==> src/rtl/uram_event_buffer_manager.sv <==
// Occupancy tracker for NBUF event buffers between the event writer and the readout SM.
// Latency: every output is registered or decoded from registers; inputs take effect the next clk.
// Backpressure: wr_ready drops when full or flushing; writes arriving then are dropped and counted.
module uram_event_buffer_manager #(
    parameter int NBUF     = 4,
    parameter int BUF_BITS = 2,
    parameter int CNT_BITS = 16
) (
    input  logic                clk_i,
    input  logic                rst_i,
    input  logic                ev_wr_done_i,
    input  logic                rd_header_i,
    input  logic                rd_complete_i,
    input  logic                flush_i,
    output logic [BUF_BITS-1:0] wr_buf_o,
    output logic                wr_ready_o,
    output logic [BUF_BITS-1:0] rd_buf_o,
    output logic                data_available_o,
    output logic [BUF_BITS:0]   occupancy_o,
    output logic                rd_busy_o,
    output logic [CNT_BITS-1:0] ev_num_o,
    output logic [CNT_BITS-1:0] overflow_cnt_o,
    output logic                flush_done_o
);

    localparam logic [BUF_BITS:0] OCC_FULL = NBUF[BUF_BITS:0];

    typedef enum logic [1:0] {
        RUN        = 2'd0,
        FLUSH_WAIT = 2'd1,
        FLUSH_CLR  = 2'd2
    } state_t;

    state_t              state, state_nxt;
    logic [BUF_BITS-1:0] wr_ptr, rd_ptr, rd_ptr_nxt;
    logic [BUF_BITS:0]   occ;
    logic [CNT_BITS-1:0] ev_num, ovf_cnt;
    logic                rd_busy, flush_done;
    logic                wr_acc, wr_drop, retire;

    // Full test uses the pre-retire occupancy, so a write to a full set is dropped even on a retire.
    assign wr_acc     = ev_wr_done_i && (occ != OCC_FULL) && (state == RUN);
    assign wr_drop    = ev_wr_done_i && !wr_acc;
    assign retire     = rd_complete_i && (occ != '0);
    assign rd_ptr_nxt = retire ? rd_ptr + BUF_BITS'(1) : rd_ptr;

    always_comb begin
        state_nxt = state;
        case (state)
            RUN:        if (flush_i) state_nxt = rd_busy ? FLUSH_WAIT : FLUSH_CLR;
            FLUSH_WAIT: if (!rd_busy) state_nxt = FLUSH_CLR;
            FLUSH_CLR:  state_nxt = RUN;
            default:    state_nxt = RUN;
        endcase
    end

    always_ff @(posedge clk_i or posedge rst_i) begin
        if (rst_i) begin
            state      <= RUN;
            wr_ptr     <= '0;
            rd_ptr     <= '0;
            occ        <= '0;
            ev_num     <= '0;
            ovf_cnt    <= '0;
            rd_busy    <= 1'b0;
            flush_done <= 1'b0;
        end else begin
            state      <= state_nxt;
            rd_ptr     <= rd_ptr_nxt;
            flush_done <= (state == FLUSH_CLR);

            if (retire)
                ev_num <= ev_num + CNT_BITS'(1);

            if (wr_drop && (ovf_cnt != '1))
                ovf_cnt <= ovf_cnt + CNT_BITS'(1);

            if (rd_complete_i)
                rd_busy <= 1'b0;
            else if (rd_header_i)
                rd_busy <= 1'b1;

            // Flush collapses the ring onto the read pointer; event numbering continues.
            if (state == FLUSH_CLR) begin
                wr_ptr <= rd_ptr_nxt;
                occ    <= '0;
            end else begin
                if (wr_acc)
                    wr_ptr <= wr_ptr + BUF_BITS'(1);
                case ({wr_acc, retire})
                    2'b10:   occ <= occ + (BUF_BITS+1)'(1);
                    2'b01:   occ <= occ - (BUF_BITS+1)'(1);
                    default: occ <= occ;
                endcase
            end
        end
    end

    assign wr_buf_o         = wr_ptr;
    assign rd_buf_o         = rd_ptr;
    assign occupancy_o      = occ;
    assign rd_busy_o        = rd_busy;
    assign ev_num_o         = ev_num;
    assign overflow_cnt_o   = ovf_cnt;
    assign flush_done_o     = flush_done;
    assign data_available_o = (occ != '0) && (state == RUN);
    assign wr_ready_o       = (occ != OCC_FULL) && (state == RUN);

endmodule

==> config.mk <==
export PLATFORM = asap7
export DESIGN_NAME = uram_event_buffer_manager
export DESIGN_NICKNAME = d
export VERILOG_FILES = /design/src/rtl/uram_event_buffer_manager.sv
export SDC_FILE = /design/constraint.sdc
export NUM_CORES = 1
export LEC_CHECK = 0
export ABC_AREA = 1
export BUFFER_PORTS_ARGS = -buffer_cell BUFx2_ASAP7_75t_R
export CORE_UTILIZATION = 61
export CORNER = TC
export DETAILED_ROUTE_END_ITERATION = 8
export PLACE_DENSITY = 0.95
export SLEW_MARGIN = 10
export SYNTH_ARGS = -nofsm -noshare
export SYNTH_HDL_FRONTEND = slang
export SYNTH_SLANG_ARGS = --single-unit
export TNS_END_PERCENT = 20
==> constraint.sdc <==
# times in ps, capacitances in fF
create_clock -name clk_i -period 600 [get_ports clk_i]
set_clock_uncertainty 10 [all_clocks]
set_input_delay 120 -clock clk_i [delete_from_list [all_inputs] [get_ports clk_i]]
set_output_delay 120 -clock clk_i [all_outputs]
set_load 10 [all_outputs]
After elaboration in Yosys (flattened, before gate mapping)
Index checks and enable logic that the tools add are counted.
Widths: inputs -> output; s select.
- flip-flop bits (word level): 43
- latch bits: 0
- memory bits (writable): 0
- bits in read-only memories: 0
- bits of input ports: 6
- output and inout bits: 43
- logic and storage cells: 47
- memories: 0
- add/sub/neg operators: 6
- $mul: 0
- div/mod/pow operators: 0
- order comparisons: 0
- equal/unequal tests: 8
- shift-type cells: 0
- multiplexer cells: 11
- bitwise operators: 0
- reductions and logical operators: 14
- operator list (kind ; number):
    $add 16x1->16 const B ; 2
    $ne 16x16->1 const B ; 1
    $mux 2 ; 6
    $logic_and 1x1->1 ; 7
    $pmux 3 s2 ; 1
    $reduce_bool 3->1 ; 2
    $add 2x1->2 const B ; 2
    $eq 2x1->1 const B ; 2
    $eq 2x2->1 const B ; 2
    $ne 2x2->1 const B ; 2
    $pmux 2 s2 ; 1
    $reduce_bool 2->1 ; 2
    $add 3x1->3 const B ; 1
    $mux 3 ; 1
    $ne 3x3->1 const B ; 1
    $sub 3x1->3 const B ; 1
    $logic_not 2->1 ; 1
    $mux 1 ; 2
    $reduce_and 2->1 ; 1
    $logic_not 1->1 ; 1

Logic depth before layout (Yosys ltp)
Gate-level depths: netlist of the first run.
- word-level depth: 6
- gate-level depth with buffers: 10
- mapped depth without buffers: 9

Least setup slack after synthesis of the first run
OpenSTA, ideal clock, no wires.
- kind: register -> output
- start point: reg occ[0] (netlist: occupancy_o[0])
- end point: out wr_ready_o
- arrival time: 174.4 ps
- data required time: 470.0 ps
- setup slack: 295.6 ps
- cell stages (with the launch flop): 4
- buffers on the path: 0
- cell sequence: DFFASRHQNx1 NAND2x2 OAI21x1 INVx1
- longest elaborated chain between the ends: 2
- RTL lines (element ; line ; source):
    start: declaration ; 36 ; logic [BUF_BITS:0] occ;
    start signal: assignment ; 91 ; 2'b10: occ <= occ + (BUF_BITS+1)'(1);
    start signal: assignment ; 92 ; 2'b01: occ <= occ - (BUF_BITS+1)'(1);
    $ne 3x3->1 ; 107 ; assign wr_ready_o = (occ != OCC_FULL) && (state == RUN);
    $logic_and 1x1->1 ; 107 ;
    end: declaration ; 16 ; output logic wr_ready_o,
No other way between the ends.

Final worst setup path of the first run
- start point: reg ovf_cnt[0] (netlist: overflow_cnt_o[0])
- end point: reg ovf_cnt[7] (netlist: overflow_cnt_o[7])
- longest elaborated chain between the ends: 2
- elaborated cells on any way between the ends: 3
- classes of those cells: add/sub: 1; eq/ne: 1; reduce/logical: 1
- RTL lines (element ; line ; source):
    start: declaration ; 37 ; logic [CNT_BITS-1:0] ev_num, ovf_cnt;
    start signal: assignment ; 76 ; ovf_cnt <= ovf_cnt + CNT_BITS'(1);
    parallel branches: the longest is 2 deep, another holds $add 16x1->16 ; n/a ;
Several ways; the timed one is not identified.
A chain may end at the register's enable or synchronous reset.

==> results of run 1 <==
## cells in the final DEF, fill, tap and decap left out
| cell | netlist | final |
|---|---|---|
| DFFASRHQNx1 | 43 | 43 |
| BUFx10 | 0 | 1 |
| NOR2x1 | 24 | 24 |
| AND3x1 | 5 | 5 |
| AND2x2 | 11 | 11 |
| INVx3 | 2 | 3 |
| NAND3x1 | 5 | 5 |
| OA21x2 | 4 | 4 |
| NOR3x1 | 1 | 1 |
| AND2x4 | 1 | 1 |
| XNOR2x2 | 2 | 2 |
| INVx1 | 50 | 50 |
| OAI21x1 | 24 | 24 |
| NAND3x2 | 1 | 1 |
| NAND2x2 | 4 | 4 |
| INVx5 | 0 | 1 |
| OR3x1 | 3 | 3 |
| NOR3x2 | 1 | 1 |
| OR4x1 | 1 | 1 |
| NOR2x2 | 2 | 2 |
| TIEHIx1 | 1 | 43 |
| AO22x2 | 1 | 1 |
| BUFx2 | 0 | 53 |
| BUFx3 | 0 | 2 |
| XOR2x2 | 30 | 30 |
| NAND2x1 | 30 | 30 |
| AO21x1 | 6 | 6 |
| AOI21x1 | 1 | 1 |
| INVx2 | 4 | 4 |
| OA211x2 | 2 | 2 |
## per-stage QoR
stage | instances | instance area (sq um) | utilization, % | power (mW) | worst slack (ps)
6_report | 415 | 45.2 | 76.4 | 0.393 | 201
5_1_grt | 415 | 45.2 | 76.4 | 0.405 | 188
4_1_cts | 415 | 45.2 | 76.4 | 0.395 | 201
3_5_place_dp | 407 | 44.5 | 75.1 | 0.349 | 207
3_3_place_gp | 407 | 44.5 | 75.1 | 0.346 | 217
2_1_floorplan | 305 | 39.8 | - | 0.318 | 296
## sequential cells by signal, indices dropped and copies added, names as in the netlist
register	cells
occupancy_o	3
state	2
rd_buf_o	2
overflow_cnt_o	16
flush_done_o	1
rd_busy_o	1
wr_buf_o	2
ev_num_o	16
## routing by layer
layer	GRT usage [%]	wire (um)	part of all wire [%]	vias to the layer above
M4	2.69	57	9.5	31
M1	-	-	-	932
M6	0	0	0	0
M3	16.8	323	54	146
M7	0	0	0	-
M2	15.2	201	34	1269
M5	2.07	18	3.0	0
## power by group through the flow
stage	sequential (mW)	clock (mW)	combinational [mW]
6_report	0.118	0.0468	0.229
5_1_grt	0.119	0.0492	0.236
4_1_cts	0.118	0.0470	0.230
3_5_place_dp	0.120	0	0.229
3_3_place_gp	0.119	0	0.227
2_1_floorplan	0.118	0	0.200
## logic make-up after synthesis
kind of cell              share of synthesized area (%)
and+or+nand+nor                                    23.8
xor gates and xnor gates                           13.5
AOI/OAI and AO/OA                                  11.1
buffers and inverters                              8.45
DFF                                                42.9
other                                             0.115
## cell type report
class,count,area share (%)
multi-input combinational,159,40.7
sequential,43,36.1
timing repair buffer,50,8.13
inverter,56,5.68
tie,43,4.16
tap,56,3.61
clock buffer,6,1.26
clock inverter,2,0.387
## cells in the mapped netlist, types with 3 or more instances
cell type / number / area [sq um]
NAND2x2: 4 / 0.583
INVx1: 50 / 2.19
NOR2x1: 24 / 2.10
INVx2: 4 / 0.233
XOR2x2: 30 / 4.81
AND3x1: 5 / 0.437
NAND3x1: 5 / 0.802
NAND2x1: 30 / 2.62
OA21x2: 4 / 0.408
AND2x2: 11 / 0.962
OR3x1: 3 / 0.262
OAI21x1: 24 / 2.80
DFFASRHQNx1: 43 / 16.3
AO21x1: 6 / 0.525
## final timing paths
kind / from / end / slack (ps)
min in group asynchronous: rst_i / overflow_cnt_o[4]$_DFFE_PP0P_ / 88
worst max register to register: overflow_cnt_o[0]$_DFFE_PP0P_ / overflow_cnt_o[7]$_DFFE_PP0P_ / 201
worst max-delay path: overflow_cnt_o[0]$_DFFE_PP0P_ / overflow_cnt_o[7]$_DFFE_PP0P_ / 201
max in group asynchronous: rst_i / overflow_cnt_o[12]$_DFFE_PP0P_ / 455
worst min-delay path: overflow_cnt_o[15]$_DFFE_PP0P_ / overflow_cnt_o[15]$_DFFE_PP0P_ / 50
worst min register to register: overflow_cnt_o[15]$_DFFE_PP0P_ / overflow_cnt_o[15]$_DFFE_PP0P_ / 50
## worst max-delay path, delay by kind of cell (launching register included)
family          cells  cell delay [ps]
flops               1               87
simple gates        5              113
buf+inv             1               62
compound gates      2              102
==> results.sh, run 1 <==
export IMPL_fin_crit_ps=399
export IMPL_finalWirelength_um=600
export IMPL_cp_required_ps=626
export IMPL_yosysWarnings=1
export IMPL_worstPathCellList="NOR2x2 > NAND3x2 > NOR3x2 > NAND2x2 > OAI21x1 > BUFx3 > NAND2x1 > OAI21x1"
export IMPL_cts_buffer_depth=2
export IMPL_htreeDepth=2
export IMPL_setup_viol=0
export IMPL_rsz0062_at_grt="no"
export IMPL_crit_path_max_incr_delay_ps=91
export IMPL_power_leakage_nw=33.3
export IMPL_ir_drop_mv=2.47
export IMPL_fmax_mhz=2500
export IMPL_synth_async_reset_ratio_pct=100
export IMPL_fin_nets=364
export IMPL_min_path_type="flop to flop"
export IMPL_routedWlPerCell_um=1.45
export IMPL_start_util_pct=64.1
export IMPL_final_hold_violation_count=0
export IMPL_reg2regPathDepth=8
export IMPL_path_clk_slew_ps=41
export IMPL_cts_resized=0
export IMPL_antenna_left=0
export IMPL_ys_seq_area_share_pct=42.9
export IMPL_min_path_cells=1
export IMPL_clock_latency_ps=55
export IMPL_design_die_area_sq_um=97.8
export IMPL_die_w_um=9.89
export IMPL_coreArea_sq_um=59.2
export IMPL_drt_first_pass_iters=3
export IMPL_switching_share_pct=52.1
export IMPL_fin_setup_tns_ps=0
export IMPL_crit_arrival_ps=426
export IMPL_pwr_share_seq_pct=29.9
export IMPL_multi_input_area_sq_um=18.4
export IMPL_dp_hpwl_um=474
export IMPL_row_count=28
export IMPL_slew_violations=0
export IMPL_n_antenna_cell=0
export IMPL_routed_via_density=5.73
export IMPL_port_buffers=48
export IMPL_cap_violations=0
export IMPL_drc_errors=0
export IMPL_p_comb_share_pct=58.2
export IMPL_fillCellCount=312
export IMPL_path_max_fanout=18
export IMPL_gr_usage_all_layers_pct=7.57
export IMPL_crit_path_frequent_cell="OAI21x1"
export IMPL_die_y_um=9.89
export IMPL_p_int_mw=0.188
export IMPL_fin_hold_ws_ps=49.6
export IMPL_worstSetupEndpointType="flop"
export IMPL_io_pins=49
export IMPL_ys_flop_type="DFFASRHQNx1"
export IMPL_outcome="finished clean"
export IMPL_criticalPathCategory="flop to flop"
export IMPL_p_switching_mw=0.205
export IMPL_grt_pass1_wl_um=967
export IMPL_ctsHoldBuffers=0
export IMPL_vias=2378
export IMPL_powerDensity_mw_per_mm2=8700
export IMPL_crit_slowest_cell="OAI21x1"
export IMPL_syn_to_final_growth_pct=19.1
export IMPL_ys_ff_latch=43
export IMPL_grt_pass1_vias=2234
export IMPL_worst_slew_margin_rel_pct=39.8
export IMPL_netlist_cell_type_count=29
export IMPL_grt_max_degree=44
export IMPL_avgSynthCellArea_sq_um=0.144
export IMPL_drive_gt1_share_pct=34.3
export IMPL_cts_buffers=5
export IMPL_gp_congestion=0.555
export IMPL_fin_crit_sh_pct=66.6
export IMPL_pwr_share_clk_pct=11.9
export IMPL_tritoncts="done"
export IMPL_synthCells=263
export IMPL_setup_worst_path_start_class="flop"
export IMPL_gr_total_overflow=0
export IMPL_post_cts_setup_buffers=0
export IMPL_worst_pin_slew_ps=193
export IMPL_root_buffer="BUFx2"
export IMPL_cts_sinks=43
export IMPL_layout_area_seq_sq_um=16.3
export IMPL_syn_area_sq_um=38.0
export IMPL_drt_iter0_drc=42
Power figures use the tool's default switching activity.
==> run 2, diff against run 1 <==
--- a/config.mk
+++ b/config.mk
@@ -7,10 +7,10 @@
 export LEC_CHECK = 0
 export ABC_AREA = 1
 export BUFFER_PORTS_ARGS = -buffer_cell BUFx2_ASAP7_75t_R
-export CORE_UTILIZATION = 61
+export CORE_UTILIZATION = 52
 export CORNER = TC
 export DETAILED_ROUTE_END_ITERATION = 8
-export PLACE_DENSITY = 0.95
+export PLACE_DENSITY = 0.88
 export SLEW_MARGIN = 10
 export SYNTH_ARGS = -nofsm -noshare
 export SYNTH_HDL_FRONTEND = slang
==> constraint.sdc (replaced) <==
# times in ps, capacitances in fF
create_clock -name clk_i -period 330 [get_ports clk_i]
set_clock_uncertainty 10 [all_clocks]
set_input_delay 66 -clock clk_i [delete_from_list [all_inputs] [get_ports clk_i]]
set_output_delay 66 -clock clk_i [all_outputs]
set_load 10 [all_outputs]
==> results.sh, run 2 (same netlist as run 1, synthesis figures left out) <==
export IMPL_design_die_area_sq_um=111
export IMPL_layout_commonest_cell="BUFx2"
export IMPL_root_buffer="BUFx2"
export IMPL_gr_usage_all_layers_pct=6.97
export IMPL_die_w_um=10.5
export IMPL_htreeDepth=2
export IMPL_io_pins=49
export IMPL_setup_ws_ps=11.3
export IMPL_die_y_um=10.5
export IMPL_slew_violations=0
export IMPL_fmax_mhz=3140
export IMPL_cts_sinks=43
export IMPL_drive_gt1_share_pct=34.7
export IMPL_gr_total_overflow=0
export IMPL_finalWirelength_um=597
export IMPL_drt_first_pass_iters=4
export IMPL_syn_to_final_growth_pct=20.0
export IMPL_cp_required_ps=365
export IMPL_port_buffers=48
export IMPL_routedWlPerCell_um=1.41
export IMPL_path_clk_slew_ps=44
export IMPL_crit_arrival_ps=354
export IMPL_min_path_type="primary input to flop"
export IMPL_rsz0062_at_grt="no"
export IMPL_cap_violations=0
export IMPL_gp_congestion=0.530
export IMPL_final_hold_violation_count=0
export IMPL_power_leakage_nw=33.6
export IMPL_fin_nets=365
export IMPL_worstSetupEndpointType="flop"
export IMPL_busiest_layer="M3"
export IMPL_n_antenna_cell=0
export IMPL_final_cell_mix="BUFx2, INVx1, DFFASRHQNx1, TIEHIx1"
export IMPL_grt_use_m3_pct=14.7
export IMPL_start_util_pct=53.5
export IMPL_worst_slew_margin_rel_pct=38.5
export IMPL_vias=2376
export IMPL_fin_area_sq_um=45.5
export IMPL_wl_m2_um=217
export IMPL_antenna_left=0
export IMPL_cts_buffers=5
export IMPL_r2r_slack_ps=11
export IMPL_m3_length_um=307
export IMPL_ir_drop_mv=5.11
export IMPL_utilization_pct=64.2
export IMPL_row_count=31
export IMPL_place_ws_ps=17.7
export IMPL_path_max_fanout=29
export IMPL_criticalPathCategory="flop to flop"
export IMPL_setup_worst_path_start_class="flop"
export IMPL_ctsHoldBuffers=0
export IMPL_placed_area_sq_um=44.6
export IMPL_drt_iter0_drc=31
export IMPL_drc_errors=0
export IMPL_worst_pin_slew_ps=197
export IMPL_grt_pass1_wl_mm=1.02
export IMPL_tritoncts="done"
export IMPL_fin_setup_tns_ps=0
export IMPL_routed_via_density=5.63
export IMPL_use_m2_pct=14.6
export IMPL_dp_hpwl_um=455
export IMPL_fin_crit_sh_pct=96.6
export IMPL_setup_viol=0
export IMPL_powerDensity_mw_per_mm2=15800
export IMPL_grt_pass1_vias=2354
export IMPL_cts_buffer_depth=2
export IMPL_dr_wl_m4_um=45
export IMPL_grt_max_degree=44
export IMPL_coreArea_sq_um=71.0
export IMPL_use_m4_pct=2.30
export IMPL_fin_crit_ps=319
export IMPL_outcome="finished clean"
export IMPL_clock_latency_ps=57
-- run 2: critical path: stages (launching register included) --
cell         delay (ps)
DFFASRHQNx1          86
NOR2x2               34
NAND3x2              33
NOR3x2               25
NAND2x2              21
OAI21x1              13
BUFx6f               35
XOR2x2               43
-- run 2: power by group --
| part | internal [mW] | leakage (nW) | switching, mW | total, mW |
|---|---|---|---|---|
| Sequential | 0.175 | 7.07 | 0.0369 | 0.212 |
| Clock | 0.0291 | 0.810 | 0.0551 | 0.0842 |
| Combinational | 0.141 | 25.8 | 0.283 | 0.424 |
-- run 2: path summary, 6_finish.rpt --
kind | from | endpoint | cells past startpoint
setup / recovery | overflow_cnt_o[0]$_DFFE_PP0P_ | overflow_cnt_o[0]$_DFFE_PP0P_ | 7
hold / removal | rd_complete_i | rd_busy_o$_DFFE_PP0P_ | 3
setup reg to reg | overflow_cnt_o[0]$_DFFE_PP0P_ | overflow_cnt_o[0]$_DFFE_PP0P_ | 7
hold reg to reg | overflow_cnt_o[15]$_DFFE_PP0P_ | overflow_cnt_o[15]$_DFFE_PP0P_ | 1
max in group asynchronous | rst_i | ev_num_o[12]$_DFFE_PP0P_ | 2
min in group asynchronous | rst_i | ev_num_o[14]$_DFFE_PP0P_ | 2
-- run 2: repair_timing --
action	4_1_cts	5_1_grt
gates resized for setup	0	1
endpoints found under the setup margin	1	1
cloned	0	0
setup buffers	1	1
-- run 2: metal layers --
layer / vias to the layer above / part of all wire (%)
M6: 0 / 0
M7: - / 0
M4: 32 / 7.5
M1: 933 / -
M5: 0 / 4.4
M2: 1300 / 36
M3: 111 / 51
-- run 2: metrics by stage --
stage	power (mW)	hold slack [ps]	cells
after floorplan	0.577	49.0	305
after global placement	0.631	51.1	412
after detailed placement	0.635	52.0	412
after CTS	0.720	11.5	421
after global routing	0.742	8.79	422
final	0.720	11.8	422
-- run 2: final cells by class --
class	count	area, sq um
multi-input cells	159	18.4
repair buffers	51	3.83
clock inverters	2	0.190
clock buffers	6	0.539
inverters	56	2.58
fillers	368	25.4
well taps	62	1.81
tie cells	43	1.88
flip-flops and latches	43	16.3
==> run 3, diff against run 2 <==
--- a/config.mk
+++ b/config.mk
@@ -7,10 +7,10 @@
 export LEC_CHECK = 0
 export ABC_AREA = 1
 export BUFFER_PORTS_ARGS = -buffer_cell BUFx2_ASAP7_75t_R
-export CORE_UTILIZATION = 52
+export CORE_UTILIZATION = 61
 export CORNER = TC
 export DETAILED_ROUTE_END_ITERATION = 8
-export PLACE_DENSITY = 0.88
+export PLACE_DENSITY = 0.95
 export SLEW_MARGIN = 10
 export SYNTH_ARGS = -nofsm -noshare
 export SYNTH_HDL_FRONTEND = slang
==> constraint.sdc (replaced) <==
# times in ps, capacitances in fF
create_clock -name clk_i -period 400 [get_ports clk_i]
set_clock_uncertainty 10 [all_clocks]
set_input_delay 80 -clock clk_i [delete_from_list [all_inputs] [get_ports clk_i]]
set_output_delay 80 -clock clk_i [all_outputs]
set_load 10 [all_outputs]
==> results.sh, run 3 (same netlist as run 1, synthesis figures left out) <==
export IMPL_setup_ws_ps=55.0
export IMPL_cp_required_ps=310
export IMPL_vias=2394
export IMPL_placed_area_sq_um=44.6
export IMPL_routed_via_density=5.75
export IMPL_report_power_total_mw=0.590
export IMPL_clock_latency_ps=54
export IMPL_setup_worst_path_start_class="flop"
export IMPL_syn_to_final_growth_pct=19.4
export IMPL_fin_crit_ps=345
export IMPL_fmax_mhz=2900
export IMPL_place_inst=408
export IMPL_grt_pass1_vias=2276
export IMPL_use_m4_pct=3.18
export IMPL_ctsHoldBuffers=0
export IMPL_ir_drop_mv=3.70
export IMPL_min_path_type="primary input to flop"
export IMPL_gp_congestion=0.574
export IMPL_gr_usage_all_layers_pct=7.82
export IMPL_fin_area_sq_um=45.3
export IMPL_root_buffer="BUFx2"
export IMPL_final_hold_violation_count=0
export IMPL_coreArea_sq_um=59.2
export IMPL_instances_no_fill=416
export IMPL_rsz0062_at_grt="no"
export IMPL_drive_gt1_share_pct=34.4
export IMPL_busiest_layer="M3"
export IMPL_fin_nets=365
export IMPL_criticalPathCategory="flop to output pin"
export IMPL_gr_total_overflow=0
export IMPL_drc_errors=0
export IMPL_drt_iter0_drc=62
export IMPL_path_clk_slew_ps=37
export IMPL_cap_violations=0
export IMPL_worst_slew_margin_rel_pct=59.8
export IMPL_tritoncts="done"
export IMPL_worst_pin_slew_ps=128
export IMPL_cts_resized=0
export IMPL_die_w_um=9.89
export IMPL_routedWlPerCell_um=1.44
export IMPL_powerDensity_mw_per_mm2=13000
export IMPL_io_pins=49
export IMPL_post_cts_setup_buffers=0
export IMPL_finalWirelength_um=598
export IMPL_slew_violations=0
export IMPL_row_count=28
export IMPL_fillCellCount=280
export IMPL_drt_first_pass_iters=4
export IMPL_antenna_left=0
export IMPL_dr_wl_m4_um=55
export IMPL_worstSetupEndpointType="output pin"
export IMPL_setup_viol=0
export IMPL_m3_length_um=318
export IMPL_n_antenna_cell=0
export IMPL_dp_hpwl_um=483
export IMPL_htreeDepth=2
export IMPL_port_buffers=48
export IMPL_outcome="finished clean"
export IMPL_layout_commonest_cell="BUFx2"
export IMPL_die_y_um=9.89
export IMPL_cts_sinks=43
export IMPL_grt_use_m3_pct=16.7
export IMPL_crit_arrival_ps=255
export IMPL_grt_pass1_wl_um=992
export IMPL_cts_buffers=5
export IMPL_design_die_area_sq_um=97.8
export IMPL_place_ws_ps=65.7
export IMPL_final_cell_mix="BUFx2, INVx1, DFFASRHQNx1, TIEHIx1"
export IMPL_wl_m2_um=205
export IMPL_grt_max_degree=44
export IMPL_path_max_fanout=5
export IMPL_fin_hold_ws_ps=31.0
export IMPL_utilization_pct=76.6
export IMPL_start_util_pct=64.1
export IMPL_cts_buffer_depth=2
export IMPL_power_leakage_nw=33.5
export IMPL_use_m2_pct=15.9
export IMPL_fin_crit_sh_pct=86.2
export IMPL_fin_setup_tns_ps=0
## run 3: power by group
| group | switching, mW | internal [mW] |
|---|---|---|
| clock | 0.0393 | 0.0319 |
| combinational | 0.230 | 0.113 |
| sequential | 0.0322 | 0.144 |
| total | 0.301 | 0.289 |
## run 3: worst paths after layout
check                                          startpoint                        endpoint  slack (ps)  cells past startpoint
max in group asynchronous                           rst_i      occupancy_o[2]$_DFFE_PP0P_         292                      3
setup reg to reg            overflow_cnt_o[0]$_DFFE_PP0P_  overflow_cnt_o[13]$_DFFE_PP0P_          63                      8
hold reg to reg            overflow_cnt_o[15]$_DFFE_PP0P_  overflow_cnt_o[15]$_DFFE_PP0P_          50                      1
setup / recovery               occupancy_o[0]$_DFFE_PP0P_                      wr_ready_o          55                      4
min in group asynchronous                           rst_i   overflow_cnt_o[7]$_DFFE_PP0P_          51                      3
hold / removal                              rd_complete_i           rd_busy_o$_DFFE_PP0P_          31                      3
## run 3: layer usage
layer / part of all wire [%] / up-vias
M4: 9.2 / 33
M2: 34 / 1306
M1: - / 933
M5: 3.3 / 0
M3: 53 / 122
M7: 0 / -
M6: 0 / 0
## run 3: final cells by class
cell class | instances | area [sq um] | area share, %
Inverter | 56 | 2.57 | 5.66
Clock buffer | 8 | 0.787 | 1.74
Tap cell | 56 | 1.63 | 3.60
Tie cell | 43 | 1.88 | 4.15
Timing Repair Buffer | 51 | 3.76 | 8.30
Sequential cell | 43 | 16.3 | 35.9
Multi-Input combinational cell | 159 | 18.4 | 40.6
## run 3: worst max-delay path, cell delays in order (launching register included)
cell and delay [ps]:
DFFASRHQNx1 85, NAND2x2 32, OAI21x1 23, INVx1 19
BUFx2 40
